$ cat src/rtl/vga_draw_pkg.sv
// Shared constants for the VGA draw path: FSM encodings, default field widths
// and screen geometry used by the map and link_char engines.
package vga_draw_pkg;

  localparam int DEF_X_W      = 9;
  localparam int DEF_Y_W      = 8;
  localparam int DEF_COLOUR_W = 3;

  localparam int SCREEN_W = 320;
  localparam int SCREEN_H = 240;

  typedef logic [2:0] state_t;

  // Kept as plain constants so older tools that read this package still cope
  localparam state_t ST_IDLE  = 3'd0;
  localparam state_t ST_SCAN  = 3'd1;
  localparam state_t ST_GRANT = 3'd2;
  localparam state_t ST_GAP   = 3'd3;
  localparam state_t ST_FIN   = 3'd4;

  function automatic int idx_width(input int n);
    return (n > 1) ? $clog2(n) : 1;
  endfunction

endpackage

$ cat src/rtl/vga_draw_arbiter_lowest_set_idx.sv
// Combinational priority encoder: reports whether any pending bit is set and
// the index of the lowest one, so source 0 (the map) is always drawn first.
module lowest_set_idx
  import vga_draw_pkg::*;
#(
  parameter int N     = 4,
  parameter int IDX_W = idx_width(N)
) (
  input  logic [N-1:0]     pending,
  output logic             valid,
  output logic [IDX_W-1:0] index
);

  // Scan downwards so the last assignment wins with the lowest set bit
  always_comb begin
    valid = |pending;
    index = '0;
    for (int i = N - 1; i >= 0; i--) begin
      if (pending[i]) index = IDX_W'(i);
    end
  end

endmodule

$ cat src/rtl/vga_draw_arbiter.sv
// Sequences the drawing engines onto the single VGA write port once per frame
// pass, with a per-grant watchdog and a registered output stage.
module vga_draw_arbiter
  import vga_draw_pkg::*;
#(
  parameter int N_SRC            = 4,
  parameter int X_W              = DEF_X_W,
  parameter int Y_W              = DEF_Y_W,
  parameter int COLOUR_W         = DEF_COLOUR_W,
  parameter int MAX_GRANT_CYCLES = 98304,
  localparam int IDX_W           = idx_width(N_SRC),
  localparam int CNT_W           = $clog2(MAX_GRANT_CYCLES + 1)
) (
  input  logic                      clock,
  input  logic                      resetn,
  input  logic                      frame_start,
  input  logic [N_SRC-1:0]          src_req,
  output logic [N_SRC-1:0]          src_go,
  input  logic [N_SRC*X_W-1:0]      src_x,
  input  logic [N_SRC*Y_W-1:0]      src_y,
  input  logic [N_SRC*COLOUR_W-1:0] src_colour,
  input  logic [N_SRC-1:0]          src_write,
  input  logic [N_SRC-1:0]          src_done,
  output logic [X_W-1:0]            vga_x,
  output logic [Y_W-1:0]            vga_y,
  output logic [COLOUR_W-1:0]       vga_colour,
  output logic                      vga_write,
  output logic [IDX_W-1:0]          active_src,
  output logic                      busy,
  output logic                      frame_done,
  output logic [N_SRC-1:0]          timeout_err,
  output logic                      overrun
);

  state_t           state;
  logic [N_SRC-1:0] pending;
  logic [CNT_W-1:0] cnt;
  logic             sel_valid;
  logic [IDX_W-1:0] sel_idx;
  logic             done_hit;
  logic             wdog_hit;

  lowest_set_idx #(
    .N     (N_SRC),
    .IDX_W (IDX_W)
  ) u_sel (
    .pending (pending),
    .valid   (sel_valid),
    .index   (sel_idx)
  );

  // A done still high from before the grant must not end it on cycle 0
  assign done_hit   = src_done[active_src] && (cnt != '0);
  assign wdog_hit   = (cnt == CNT_W'(MAX_GRANT_CYCLES - 1));
  assign busy       = (state != ST_IDLE);
  assign frame_done = (state == ST_FIN);

  always_ff @(posedge clock or negedge resetn) begin
    if (!resetn) begin
      state       <= ST_IDLE;
      pending     <= '0;
      cnt         <= '0;
      active_src  <= '0;
      src_go      <= '0;
      timeout_err <= '0;
      overrun     <= 1'b0;
    end else begin
      if (frame_start && (state != ST_IDLE)) overrun <= 1'b1;
      case (state)
        ST_IDLE: begin
          if (frame_start) begin
            pending     <= src_req;
            timeout_err <= '0;
            overrun     <= 1'b0;
            state       <= ST_SCAN;
          end
        end
        ST_SCAN: begin
          if (!sel_valid) begin
            state <= ST_FIN;
          end else begin
            active_src <= sel_idx;
            cnt        <= '0;
            src_go     <= N_SRC'(1) << sel_idx;
            state      <= ST_GRANT;
          end
        end
        ST_GRANT: begin
          cnt <= cnt + CNT_W'(1);
          if (done_hit || wdog_hit) begin
            pending[active_src] <= 1'b0;
            src_go              <= '0;
            state               <= ST_GAP;
            if (!done_hit) timeout_err[active_src] <= 1'b1;
          end
        end
        ST_GAP:  state <= ST_SCAN;
        ST_FIN:  state <= ST_IDLE;
        default: state <= ST_IDLE;
      endcase
    end
  end

  // One-cycle output stage; the pixel on a source's done cycle still goes out
  always_ff @(posedge clock or negedge resetn) begin
    if (!resetn) begin
      vga_x      <= '0;
      vga_y      <= '0;
      vga_colour <= '0;
      vga_write  <= 1'b0;
    end else if (state == ST_GRANT) begin
      vga_x      <= src_x[active_src*X_W +: X_W];
      vga_y      <= src_y[active_src*Y_W +: Y_W];
      vga_colour <= src_colour[active_src*COLOUR_W +: COLOUR_W];
      vga_write  <= src_write[active_src];
    end else begin
      vga_write  <= 1'b0;
    end
  end

endmodule

$ cat config.mk
export PLATFORM = asap7
export DESIGN_NAME = vga_draw_arbiter
export DESIGN_NICKNAME = d
export VERILOG_FILES = /design/src/rtl/vga_draw_pkg.sv /design/src/rtl/vga_draw_arbiter_lowest_set_idx.sv /design/src/rtl/vga_draw_arbiter.sv
export SDC_FILE = /design/constraint.sdc
export NUM_CORES = 1
export LEC_CHECK = 0
export BUFFER_PORTS_ARGS = -buffer_cell BUFx3_ASAP7_75t_R
export CORE_UTILIZATION = 45
export CORNER = BC
export DETAILED_ROUTE_END_ITERATION = 6
export GPL_TIMING_DRIVEN = 0
export PLACE_DENSITY = 0.76
export SLEW_MARGIN = 0
export SYNTH_ARGS = -nofsm -noshare
export SYNTH_HDL_FRONTEND = slang
export SYNTH_SLANG_ARGS = --single-unit
$ cat constraint.sdc
# times in ps, capacitances in fF
create_clock -name clock -period 226 [get_ports clock]
set_input_delay 22.6 -clock clock [delete_from_list [all_inputs] [get_ports clock]]
set_output_delay 22.6 -clock clock [all_outputs]
set_load 3 [all_outputs]
=== Word-level counts from Yosys, hierarchy flattened ===
Index checks and enable logic that the tools add are counted.

* Register bits: 56
* Bits of input ports: 95
* Output and inout bits: 34
* Logic and storage cells: 78

* Add/sub/neg operators: 1
* Multipliers: 2
* $lt $le $gt $ge: 2
* Eq/ne operators: 9
* Shift operators: 4
* Muxes and demuxes: 30
* Bitwise logic cells: 3
* Reductions and logical operators: 16

{| class="wikitable"
|+ Operator list
! cell !! count
|-
| 36-bit by 7-bit variable part select with 9-bit output || 1
|-
| 17-bit case mux with 2 select lines || 1
|-
| 32-bit by 6-bit variable part select with 8-bit output || 1
|-
| 4-bit two-way mux || 7
|-
| 4-bit case mux with 2 select lines || 3
|-
| 17-bit by 1-bit adder with 17-bit output, second input constant || 1
|-
| 17-bit == test, second input constant || 1
|-
| 17-bit two-way mux || 1
|-
| 17-bit nonzero test || 1
|-
| 3-bit case mux with 4 select lines || 1
|-
| 12-bit by 5-bit variable part select with 3-bit output || 1
|-
| 3-bit two-way mux || 3
|-
| 2-bit two-way mux || 4
|-
| 2-bit inequality test, second input constant || 4
|-
| 1-bit two-way mux || 7
|-
| 3-bit by 2-bit == test with 1-bit output, second input constant || 2
|-
| 2-bit by 4-bit multiplier with 6-bit output, second input constant || 1
|-
| 2-bit AND reduction || 3
|-
| 3-bit AND reduction || 2
|-
| 4-bit bitwise AND || 1
|-
| 1-bit binary-select mux with 2-bit select || 2
|-
| 2-bit by 2-bit multiplier with 4-bit output, second input constant || 1
|-
| 4-bit NOT || 1
|-
| 4-bit OR || 1
|-
| other kinds (13) || 16
|}

=== Logic depth before layout (Yosys ltp) ===
Gate-level depths: netlist of run 1.

* Depth in word-level cells: 8
* Gate-level depth with buffers: 8

=== By module ===
From an unflattened synthesis of run 1, not the netlist that was laid out.

* Cell total of the unflattened synthesis: 424
* Area, all modules: 52.386 µm²

{| class="wikitable"
|+ Modules (own cells, without submodules)
! module !! instances !! cells an instance !! area each (µm²) !! sequential area each (µm²)
|-
| vga_draw_arbiter || 1 || 418 || 51.832 || 21.228
|-
| lowest_set_idx || 1 || 6 || 0.554 || 0.000
|}

=== Worst setup path after synthesis of run 1 ===
Ideal clock, no wire load.

* Path type: register -> register
* From: reg cnt[0]
* To: reg cnt[13]
* Arrival time: 215.8 ps
* Data required time: 211.2 ps
* Slack: -4.5 ps
* Cell stages (with the launch flop): 7
* Period minus slack after synthesis: 230.5 ps
* Cell sequence: DFFASRHQNx1 OR3x2 OR5x2 OR3x2 OR4x1 OA21x2 NOR2x2

* Word-level cells in the longest chain between the ends: 2

{| class="wikitable"
|+ Ends and longest elaborated chain
! element !! RTL line !! source
|-
| start, declared || vga_draw_arbiter.sv:37 || <nowiki>logic [CNT_W-1:0] cnt;</nowiki>
|-
| start signal, assigned || vga_draw_arbiter.sv:89 || <nowiki>cnt <= cnt + CNT_W'(1);</nowiki>
|-
| 17-bit by 1-bit adder with 17-bit output || vga_draw_arbiter.sv:89 ||
|-
| 17-bit case mux with 2 select lines || vga_draw_arbiter.sv:69 || <nowiki>case (state)</nowiki>
|}

No other way between the ends.
A chain may end at the register's enable or synchronous reset.

=== Final worst setup path of run 1 ===
* From: reg state[0]
* To: reg cnt[13]

* Word-level cells in the longest chain between the ends: 3
* Elaborated cells on any way between the ends: 6

{| class="wikitable"
|+ Ends and longest elaborated chain
! element !! RTL line !! source
|-
| start, declared || vga_draw_arbiter.sv:35 || <nowiki>state_t state;</nowiki>
|-
| start signal, assigned || vga_draw_arbiter.sv:60 || <nowiki>state <= ST_IDLE;</nowiki>
|-
| start signal, assigned || vga_draw_arbiter.sv:75 || <nowiki>state <= ST_SCAN;</nowiki>
|-
| start signal, assigned || vga_draw_arbiter.sv:80 || <nowiki>state <= ST_FIN;</nowiki>
|-
| 3-bit by 1-bit == test with 1-bit output / 3-bit by 2-bit == test with 1-bit output (equally long branches) || vga_draw_arbiter.sv:69 ||
|-
| 2-bit inequality test (no line) / 2-bit nonzero test (equally long branches) || n/a ||
|-
| 2-bit AND reduction (no line) || n/a ||
|}

Several ways; a longest one is shown, not always the timed one.

==> key figures, run 1 <==
Clocking
  – Clk sink count: 56
  – Number of CTS-inserted buffers: 5
  – Clk slew on worst S/H paths: 23 ps
  – Skew-Pair Late Insertion Delay: 46 ps
  – Root Buffer: BUFx4
  – H-Tree Depth: 2
  – CTS tree: built
  – CTS Buffer Depth: 2

Worst hold path
  – WHS Endpoint: overrun
  – Hold path depth: 4
  – Hold WC Path Type: in -> reg
  – Hold path start: frame_start

Yosys
  – Post-synthesis sequential area ratio: 40.1%
  – FF+latch count, synth: 56
  – Main area contributors after synthesis: DFFASRHQNx1 40%, OA211x2 8.8%, INVx1 7.4%, AO21x1 6.9%, NAND2x1 6.1%
  – Largest family of logic cells by synthesized area: compound AO/OA/AOI/OAI gates
  – Synth top cells by count: 89 x INVx1, 56 x DFFASRHQNx1, 42 x AO21x1
  – Post-synth top flop: DFFASRHQNx1
  – Synth area leader: DFFASRHQNx1
  – Synth Cell Area: 52.9 µm²
  – Mean area per synthesized cell: 0.122 µm²
  – Adder-cell area share of the yosys netlist: 0%
  – Post-synthesis simple-gate area fraction: 23.9%
  – Post-synthesis compound-gate area fraction: 24.9%
  – Post-synth ARST share: 100%
  – Yosys warning count: 1
  – Syn Inst Count: 433
  – Post-synth top area share: 40.1%
  – Top-count cell post-synth: INVx1
  – Xor/xnor share of the synthesized area: 0%
  – Netlist cell types: 33

STA
  – Final Max Tran Viols: 0
  – Period minus WS final: 219 ps
  – Final hold violation count: 0
  – RSZ-0062 raised after global routing: false
  – WHS: 2.26 ps
  – Final Skew: 3.81 ps
  – FMAX: 4.57 GHz
  – Tcrit/Tclk final: 96.8%
  – Tightest Pin Transition: 140 ps
  – Final setup viols: 0
  – Slew headroom: 56.3%

Routing
  – Drt wl/cell: 1.76 µm
  – Drt via density: 6.25
  – Wire length on M3: 605 µm
  – DRT antenna net count: 0
  – Post-route DRC: 0
  – WL M4: 165 µm
  – Routed length on M2: 448 µm
  – Vias: 4522
  – DRT iter0 DRCs: 120
  – Pre-antenna DRT Iters: 4
  – Top Metal Used: M5
  – Final WL: 1270 µm

Floorplan
  – Die ar.: 165 µm²
  – Core area: 114 µm²
  – Initial core utilization: 46.5%
  – Die extent in y: 12.8 µm
  – I/O pin total: 129
  – Row cnt: 39
  – Die Wd: 12.8 µm

Final layout
  – Cell area after layout: 71.5 µm²
  – Fill cell count: 693
  – Layout Cells excl Fill: 724
  – Share of cells above drive strength 1: 43.7%
  – Antenna Cells: 0
  – Area growth, synth to finish: 35.1%
  – Final nets: 740

Placed design
  – Dpl cells: 694
  – Detailed Place HPWL: 995 µm
  – GPL Wtd Cong: 0.569
  – PortBufs: 128
  – Placed Area: 68.8 µm²

Worst setup path
  – Reg2reg start: state[0]
  – CP startpoint kind: flip-flop
  – R2R cell count: 6
  – Worst R2R End: cnt[13]
  – CP Data Arrival Time: 251 ps
  – WP data required: 258 ps
  – Worst Path Max Fanout: 5
  – Setup CP Type: reg -> reg
  – Worst Setup SP: state[0]
  – CP Capture Type: flip-flop
  – FF-to-FF setup slack: 7 ps

Power
  – Pleak: 39.6 nW
  – Peak supply drop: 14400 µV
  – Pwr Density: 30500 nW/µm²

Global route
  – Largest net degree at the start of global routing: 57
  – First-pass GRT wire length: 2100 µm
  – Vias in the first global route: 4484
  – Gr usage total: 9.75%
  – Gr ovfl total: 0

Run
  – Maxcap violations: 0

Run status
  – Status: finished clean
-- how the worst max path moves through the flow --
stage                 endpoint  slack (ps)  depth (start not counted)
global route        pending[3]           2                          7
floorplan              cnt[13]        -0.8                          6
CTS                  src_go[0]         0.8                          6
finish                 cnt[13]           7                          6
detailed placement     cnt[13]         -11                          6
global placement       cnt[13]         -10                          6
-- sequential cells by signal (all words and copies together), names as in the netlist --
register / count
active_src: 2
cnt: 17
overrun: 1
pending: 4
src_go: 4
state: 3
timeout_err: 4
vga_colour: 3
vga_write: 1
vga_x: 9
vga_y: 8
-- worst max-delay path, stage by stage, from the launching register on --
cell,delay [ps]
DFFASRHQNx1,56
NAND2x1,19
OR5x2,47
OR3x2,32
OR4x1,27
OA21x2,15
NOR2x2,7
-- timing repair --
action | in CTS | in global routing
gates cloned | 0 | 0
pin swaps | 0 | 3
hold endpoints to repair | 23 | 1
hold buffers | 9 | 1
endpoints found under the setup margin | 7 | 8
resized for setup | 0 | 1
setup buffers | 9 | 4
-- cell families after synthesis --
logic type,count (synthesis)
AND/OR/NAND/NOR,137
flip-flops,56
buffers and inverters,114
AO/OA/AOI/OAI,125
other,1
-- layout make-up --
type	count	area, µm²	share of cell area (%)
plain buffers	23	1.78	2.49
clock buffers	7	0.758	1.06
clock inverters	1	0.0875	0.122
inverters	90	3.97	5.55
multi-input cells	262	25.9	36.2
flip-flops and latches	56	21.2	29.7
well taps	78	2.27	3.18
tie cells	56	2.45	3.43
repair buffers	151	13.1	18.3
-- per-stage QoR --
step           setup WS (ps)  util (%)  power (W)  setup TNS, ps
2_1_floorplan         -0.819         -    0.00163         -0.819
3_3_place_gp           -10.0      60.5    0.00195          -27.5
3_5_place_dp           -10.9      60.5    0.00196          -33.2
4_1_cts                0.824      62.5    0.00218              0
5_1_grt                 1.95      62.9    0.00227              0
6_report                7.13      62.9    0.00218              0
-- layout by cell type, fill, tap and decap left out, types with 3 or more instances in the layout --
| cell | n |
|---|---|
| BUFx3 | 143 |
| INVx1 | 89 |
| DFFASRHQNx1 | 56 |
| TIEHIx1 | 56 |
| AO21x1 | 42 |
| OA211x2 | 40 |
| NAND2x1 | 37 |
| BUFx2 | 31 |
| OR3x1 | 24 |
| OAI21x1 | 21 |
| AND2x2 | 20 |
| OA21x2 | 16 |
| NOR2x1 | 12 |
| OR2x2 | 10 |
| AND3x1 | 9 |
| BUFx4 | 5 |
| AND4x1 | 4 |
| OR3x2 | 4 |
| OR5x1 | 4 |
| AND5x1 | 3 |
-- routing by layer --
| layer | global-route usage [%] | up-vias |
|---|---|---|
| M5 | 3.12 | 0 |
| M2 | 20.7 | 2361 |
| M1 | - | 1800 |
| M6 | 0 | 0 |
| M7 | 0 | - |
| M3 | 18.9 | 302 |
| M4 | 5.41 | 59 |
-- power breakdown --
group | internal [W] | leakage [nW] | total (W) | switching, W
registers | 0.000488 | 6.08 | 0.000571 | 0.0000832
clock network | 0.0000820 | 0.641 | 0.000202 | 0.000120
logic | 0.000685 | 32.9 | 0.00141 | 0.000724
(Power assumes the default switching activity.)
==> run 2, diff against run 1 <==
--- a/config.mk
+++ b/config.mk
@@ -14,4 +14,6 @@
 export SLEW_MARGIN = 0
 export SYNTH_ARGS = -nofsm -noshare
 export SYNTH_HDL_FRONTEND = slang
+export SYNTH_HIERARCHICAL = 1
+export SYNTH_MINIMUM_KEEP_SIZE = 0
 export SYNTH_SLANG_ARGS = --single-unit
==> run 2 against run 1 <==
Setup slack worse by 3.9 ps. Sequential power fell by 6.7%. Power decreased by 0.80%. Synthesized area is 1.0% lower. Critical path type unchanged. Highest routed layer unchanged.
==> key figures, run 2 <==
Yosys
  – Post-synthesis sequential area ratio: 40.5%
  – Synth top cells by count: 83 x AO21x1, 65 x INVx1, 56 x DFFASRHQNx1
  – Netlist cell types: 30
  – FF+latch count, synth: 56
  – Syn Inst Count: 424
  – Top-count cell post-synth: AO21x1
  – Yosys warning count: 33
  – Main area contributors after synthesis: DFFASRHQNx1 41%, AO21x1 14%, AND2x2 8.0%, OA211x2 6.0%, INVx1 5.4%
  – Post-synth top area share: 40.5%
  – Synth area leader: DFFASRHQNx1
  – Post-synth ARST share: 100%
  – Mean area per synthesized cell: 0.124 µm²
  – Post-synth top flop: DFFASRHQNx1
  – Synth Cell Area: 52.4 µm²

Clocking
  – Clk sink count: 56
  – Number of CTS-inserted buffers: 5
  – H-Tree Depth: 2
  – CTS tree: built
  – CTS Buffer Depth: 2
  – Skew-Pair Late Insertion Delay: 45 ps
  – Clk slew on worst S/H paths: 23 ps
  – Root Buffer: BUFx4

Floorplan
  – Core area: 113 µm²
  – Row cnt: 39
  – Die Wd: 12.8 µm
  – Die ar.: 164 µm²
  – Initial core utilization: 46.3%
  – I/O pin total: 129
  – Die extent in y: 12.8 µm

Power
  – Pwr Density: 30200 nW/µm²
  – Switch share: 40.9%
  – Pleak: 41.9 nW
  – Clock power frac: 9.3%
  – Int Power: 0.00128 W
  – Psw: 0.000884 W
  – Flop pwr share: 24.6%
  – Comb power frac: 66.0%
  – Post-layout power: 0.00216 W
  – Peak supply drop: 9310 µV

Global route
  – Gr usage total: 9.64%
  – M3 global-route usage: 19.4%
  – Global Route M2 Usage: 19.1%
  – Largest net degree at the start of global routing: 57
  – Vias in the first global route: 4362
  – M4 Resource Use GR: 6.63%
  – Busiest grt layer: M3
  – Gr ovfl total: 0
  – First-pass GRT wire length: 2070 µm

Worst setup path
  – CP startpoint kind: flip-flop
  – Top cell by count, worst path: OR5x1
  – Worst Path Max Fanout: 4
  – FF-to-FF setup slack: 3 ps
  – Reg2reg start: cnt[1]
  – Crit-path slowest cell: DFFASRHQNx1
  – CP Data Arrival Time: 256 ps
  – WP data required: 259 ps
  – CP Capture Type: flip-flop
  – Slowest stage delay, CP: 46 ps
  – R2R cell count: 6
  – CP cell instances: OR5x1 -> OR4x2 -> OR3x2 -> OR5x1 -> INVx1 -> AO21x2
  – Worst R2R End: cnt[15]
  – Setup CP Type: reg -> reg
  – Crit path max-delay family: simple AND/OR/NAND/NOR gates
  – WP buf/inv: 1

STA
  – WHS: 2.81 ps
  – Period minus WS final: 223 ps
  – Final Max Tran Viols: 0
  – Tightest Pin Transition: 133 ps
  – Final Skew: 3.08 ps
  – Tcrit/Tclk final: 98.6%
  – Slew headroom: 58.4%
  – RSZ-0062 raised after global routing: false
  – Final setup viols: 0
  – Final hold violation count: 0
  – FMAX: 4.49 GHz

Routing
  – WL M4: 195 µm
  – Drt via density: 6.25
  – Pre-antenna DRT Iters: 3
  – Final WL: 1280 µm
  – Post-route DRC: 0
  – DRT antenna net count: 0
  – Wire length on M3: 622 µm
  – Vias: 4486
  – DRT iter0 DRCs: 89
  – Routed length on M2: 422 µm
  – Drt wl/cell: 1.78 µm

Final layout
  – Area growth, synth to finish: 36.7%
  – Final nets: 734
  – Max FFs per register: 17
  – Most frequent cells in the layout: 148 x BUFx3, 83 x AO21x1, 63 x INVx1
  – Fill cell count: 667
  – Largest Register: cnt
  – Antenna Cells: 0
  – Biggest regs: cnt (17), vga_x (9), vga_y (8)
  – Share of cells above drive strength 1: 48.8%
  – Commonest non-fill, non-tap cell in the layout: BUFx3

Run status
  – Status: finished clean

Worst hold path
  – Hold WC Path Type: in -> reg
  – Hold path depth: 3
  – WHS Endpoint: pending[3]
  – Hold path start: src_req[3]

Placed design
  – Detailed Place HPWL: 1000 µm
  – GPL Wtd Cong: 0.571
  – PortBufs: 128

Run
  – Maxcap violations: 0
## run 2: cell types whose count changed after synthesis, sizes merged, moves of 15 or more
cell | previous run | this run
AND2 | 20 | 48
NAND2 | 37 | 8
AO21 | 43 | 84
OR3 | 30 | 15
INV | 90 | 65
## run 2: metal layers
layer | vias to the layer above | share of wire (%)
M2 | 2331 | 33
M5 | 0 | 3.0
M7 | - | 0
M4 | 55 | 15
M3 | 302 | 49
M1 | 1798 | -
M6 | 0 | 0
## run 2: power groups by stage
stage / clock network, W / registers (W) / logic, W
6_report: 0.000202 / 0.000533 / 0.00143
4_1_cts: 0.000204 / 0.000535 / 0.00141
2_1_floorplan: 0 / 0.000555 / 0.00103
5_1_grt: 0.000214 / 0.000539 / 0.00150
3_3_place_gp: 0 / 0.000564 / 0.00132
3_5_place_dp: 0 / 0.000566 / 0.00133
## run 2: cells by family after synthesis
logic type	after synthesis	synth area share, %
compound gates	141	26.6
buf+inv	91	9.07
flops	56	40.5
other cells	1	0.0835
simple gates	135	23.7
## run 2: worst max-delay path by stage
stage	depth (start not counted)	slack [ps]	start	end
detailed placement	6	-20	cnt[2]	cnt[15]
floorplan	6	-7	cnt[2]	cnt[15]
finish	6	3	cnt[1]	cnt[15]
CTS	8	0.6	cnt[5]	pending[3]
global route	5	0.7	active_src[1]	active_src[1]
global placement	6	-18	cnt[2]	cnt[15]
## run 2: through the flow
step	util, %	cells	setup WS [ps]	TNS (ps)	instance area (µm²)
detailed placement	60.4	685	-20.0	-73.5	68.3
global route	63.3	718	0.672	0	71.6
CTS	62.7	712	0.615	0	71.0
floorplan	-	479	-7.42	-14.3	54.8
finish	63.3	718	3.21	0	71.6
global placement	60.4	685	-18.4	-63.2	68.3
## run 2: worst register-to-register path: stages, from the launching register on
cell and delay, ps:
DFFASRHQNx1 46, OR5x1 43, OR4x2 39, OR3x2 28, OR5x1 31, INVx1 8
AO21x2 16
## run 2: repair_timing
item	in CTS	in global routing
hold buffers	9	0
resized for setup	8	1
cloned	0	1
setup endpoints to repair	12	11
pin swaps	1	4
setup buffers	10	6
endpoints found under the hold margin	15	0
## run 2: area by class of cell
class | instances | area (µm²) | area share, %
inverter | 65 | 2.87 | 4.01
multi-input combinational | 277 | 26.7 | 37.3
sequential | 56 | 21.2 | 29.7
tie | 56 | 2.45 | 3.42
clock inverter | 2 | 0.175 | 0.244
tap | 78 | 2.27 | 3.18
timing repair buffer | 153 | 13.3 | 18.6
clock buffer | 6 | 0.685 | 0.957
buffer | 25 | 1.90 | 2.65
==> run 3, diff against run 2 <==
--- a/config.mk
+++ b/config.mk
@@ -6,11 +6,13 @@
 export NUM_CORES = 1
 export LEC_CHECK = 0
 export BUFFER_PORTS_ARGS = -buffer_cell BUFx3_ASAP7_75t_R
-export CORE_UTILIZATION = 45
+export CELL_PAD_IN_SITES_DETAIL_PLACEMENT = 0
+export CELL_PAD_IN_SITES_GLOBAL_PLACEMENT = 1
+export CORE_UTILIZATION = 36
 export CORNER = BC
 export DETAILED_ROUTE_END_ITERATION = 6
 export GPL_TIMING_DRIVEN = 0
-export PLACE_DENSITY = 0.76
+export PLACE_DENSITY = 0.79
 export SLEW_MARGIN = 0
 export SYNTH_ARGS = -nofsm -noshare
 export SYNTH_HDL_FRONTEND = slang
==> run 3 against run 2 <==
The run now ends with setup timing unresolved. Non-clock buffer count is 1 lower. Fmax decreased by 1.4%. Global-route usage fell by 1.1 points. Cell area about the same. Sequential power hardly changed. Via count grew 0.62%. Critical path type unchanged. Critical endpoint unchanged. Largest power group unchanged. Highest routed layer unchanged.
==> key figures, run 3 (synthesized netlist as in run 2, its figures left out) <==
STA
  – WHS: 2.75 ps
  – Final Skew: 3.13 ps
  – Final hold violation count: 0
  – Tightest Pin Transition: 136 ps
  – Final Max Tran Viols: 0
  – Final setup viols: 1
  – Fin worst setup slack: -0.0588 ps
  – Period minus WS final: 226 ps
  – FMAX: 4.42 GHz
  – RSZ-0062 raised after global routing: true
  – Tcrit/Tclk final: 100%
  – Slew headroom: 57.5%

Routing
  – Final WL: 1350 µm
  – DRT antenna net count: 0
  – Routed length on M2: 477 µm
  – Pre-antenna DRT Iters: 3
  – Drt via density: 6.22
  – DRT iter0 DRCs: 65
  – Drt wl/cell: 1.86 µm
  – WL M4: 212 µm
  – Wire length on M3: 624 µm
  – Post-route DRC: 0
  – Vias: 4514

Final layout
  – Most frequent cells in the layout: 147 x BUFx3, 83 x AO21x1, 63 x INVx1
  – Commonest non-fill, non-tap cell in the layout: BUFx3
  – Largest Register: cnt
  – Share of cells above drive strength 1: 48.6%
  – Biggest regs: cnt (17), vga_x (9), vga_y (8)
  – Max FFs per register: 17
  – Layout Cells excl Fill: 726
  – Antenna Cells: 0
  – Final nets: 732
  – Area growth, synth to finish: 36.7%

Global route
  – Busiest grt layer: M2
  – Gr ovfl total: 0
  – M4 Resource Use GR: 6.52%
  – M3 global-route usage: 16.4%
  – Gr usage total: 8.53%
  – Vias in the first global route: 4504
  – First-pass GRT wire length: 2150 µm
  – Largest net degree at the start of global routing: 57
  – Global Route M2 Usage: 16.9%

Run
  – Maxcap violations: 0

Clocking
  – CTS Buffer Depth: 2
  – Number of CTS-inserted buffers: 5
  – Skew-Pair Late Insertion Delay: 46 ps
  – Clk sink count: 56
  – H-Tree Depth: 2
  – Root Buffer: BUFx4
  – CTS tree: built
  – Clk slew on worst S/H paths: 23 ps

Floorplan
  – Die Wd: 14.1 µm
  – I/O pin total: 129
  – Die extent in y: 14.1 µm
  – Initial core utilization: 36.8%
  – Core area: 142 µm²
  – Row cnt: 44
  – Die ar.: 198 µm²

Run status
  – Status: complete, but fails checks
  – Failing checks: setup timing

Placed design
  – PortBufs: 128
  – GPL Wtd Cong: 0.548
  – Pre-CTS WS: -18.9 ps
  – Dpl cells: 695
  – Detailed Place HPWL: 1070 µm

Worst setup path
  – WP data required: 260 ps
  – CP Capture Type: flip-flop
  – CP Data Arrival Time: 260 ps
  – Setup CP Type: reg -> reg
  – Worst Path Max Fanout: 4
  – CP startpoint kind: flip-flop

Power
  – Pwr Density: 30200 nW/µm²
  – Peak supply drop: 5820 µV
  – Pleak: 41.5 nW

Worst hold path
  – Hold WC Path Type: in -> reg
[run 3: cell count changes in the layout (fill, tap and decap cells not counted), sizes merged]
cell,before,now
BUF,184,183
OA22,2,1
[run 3: critical path, cell delays in order (launching register included)]
cell and delay, ps:
DFFASRHQNx1 46, OR5x1 42, OR4x2 36, OR3x2 29, OR5x1 37, INVx1 8
AO21x2 15
[run 3: final cells by class]
type                    instances  area, µm²
tie cells                      56       2.45
multi-input cells             276       26.6
inverters                      65       2.87
plain buffers                  24       1.81
fillers                       804       70.8
clock buffers                   6      0.744
clock inverters                 2      0.160
well taps                      88       2.57
repair buffers                153       13.2
flip-flops and latches         56       21.2
[run 3: path summary, 6_finish.rpt]
check	from	endpoint	slack, ps	cells after the start
setup / recovery	cnt[4]	cnt[15]	-0.06	6
hold / removal	frame_start	overrun	3	4
setup reg to reg	cnt[4]	cnt[15]	-0.06	6
hold reg to reg	src_go[1]	src_go[1]	39	1
max in group asynchronous	resetn	vga_x[6]	189	2
min in group asynchronous	resetn	overrun	8	2
[run 3: where the power goes]
group	total [W]	switching (W)	leakage, nW	internal [W]
clock	0.000215	0.000126	0.723	0.0000889
combinational	0.00142	0.000711	34.8	0.000705
sequential	0.000535	0.0000510	6.06	0.000484
[run 3: layer usage]
layer  part of all wire, %  up-vias
M2                      35     2399
M4                      16       47
M1                       -     1791
M5                     2.9        0
M3                      46      277
M6                       0        0
M7                       0        -
[run 3: timing repair]
action / 4_1_cts / 5_1_grt
gates cloned: 0 / 0
hold endpoints to repair: 29 / 0
setup buffers: 10 / 5
pin swaps: 1 / 5
gates resized for setup: 8 / 0
endpoints found under the setup margin: 12 / 4
hold buffers: 10 / 0
[run 3: through the flow]
| stage | utilization, % | cell area [µm²] | setup TNS [ps] | power (W) |
|---|---|---|---|---|
| after detailed placement | 48.2 | 68.6 | -68.3 | 0.00191 |
| after global placement | 48.2 | 68.6 | -63.9 | 0.00190 |
| after CTS | 50.0 | 71.2 | 0 | 0.00217 |
| after floorplan | - | 54.8 | -14.3 | 0.00159 |
| final | 50.3 | 71.6 | -0.0588 | 0.00217 |
| after global routing | 50.3 | 71.6 | -5.98 | 0.00225 |
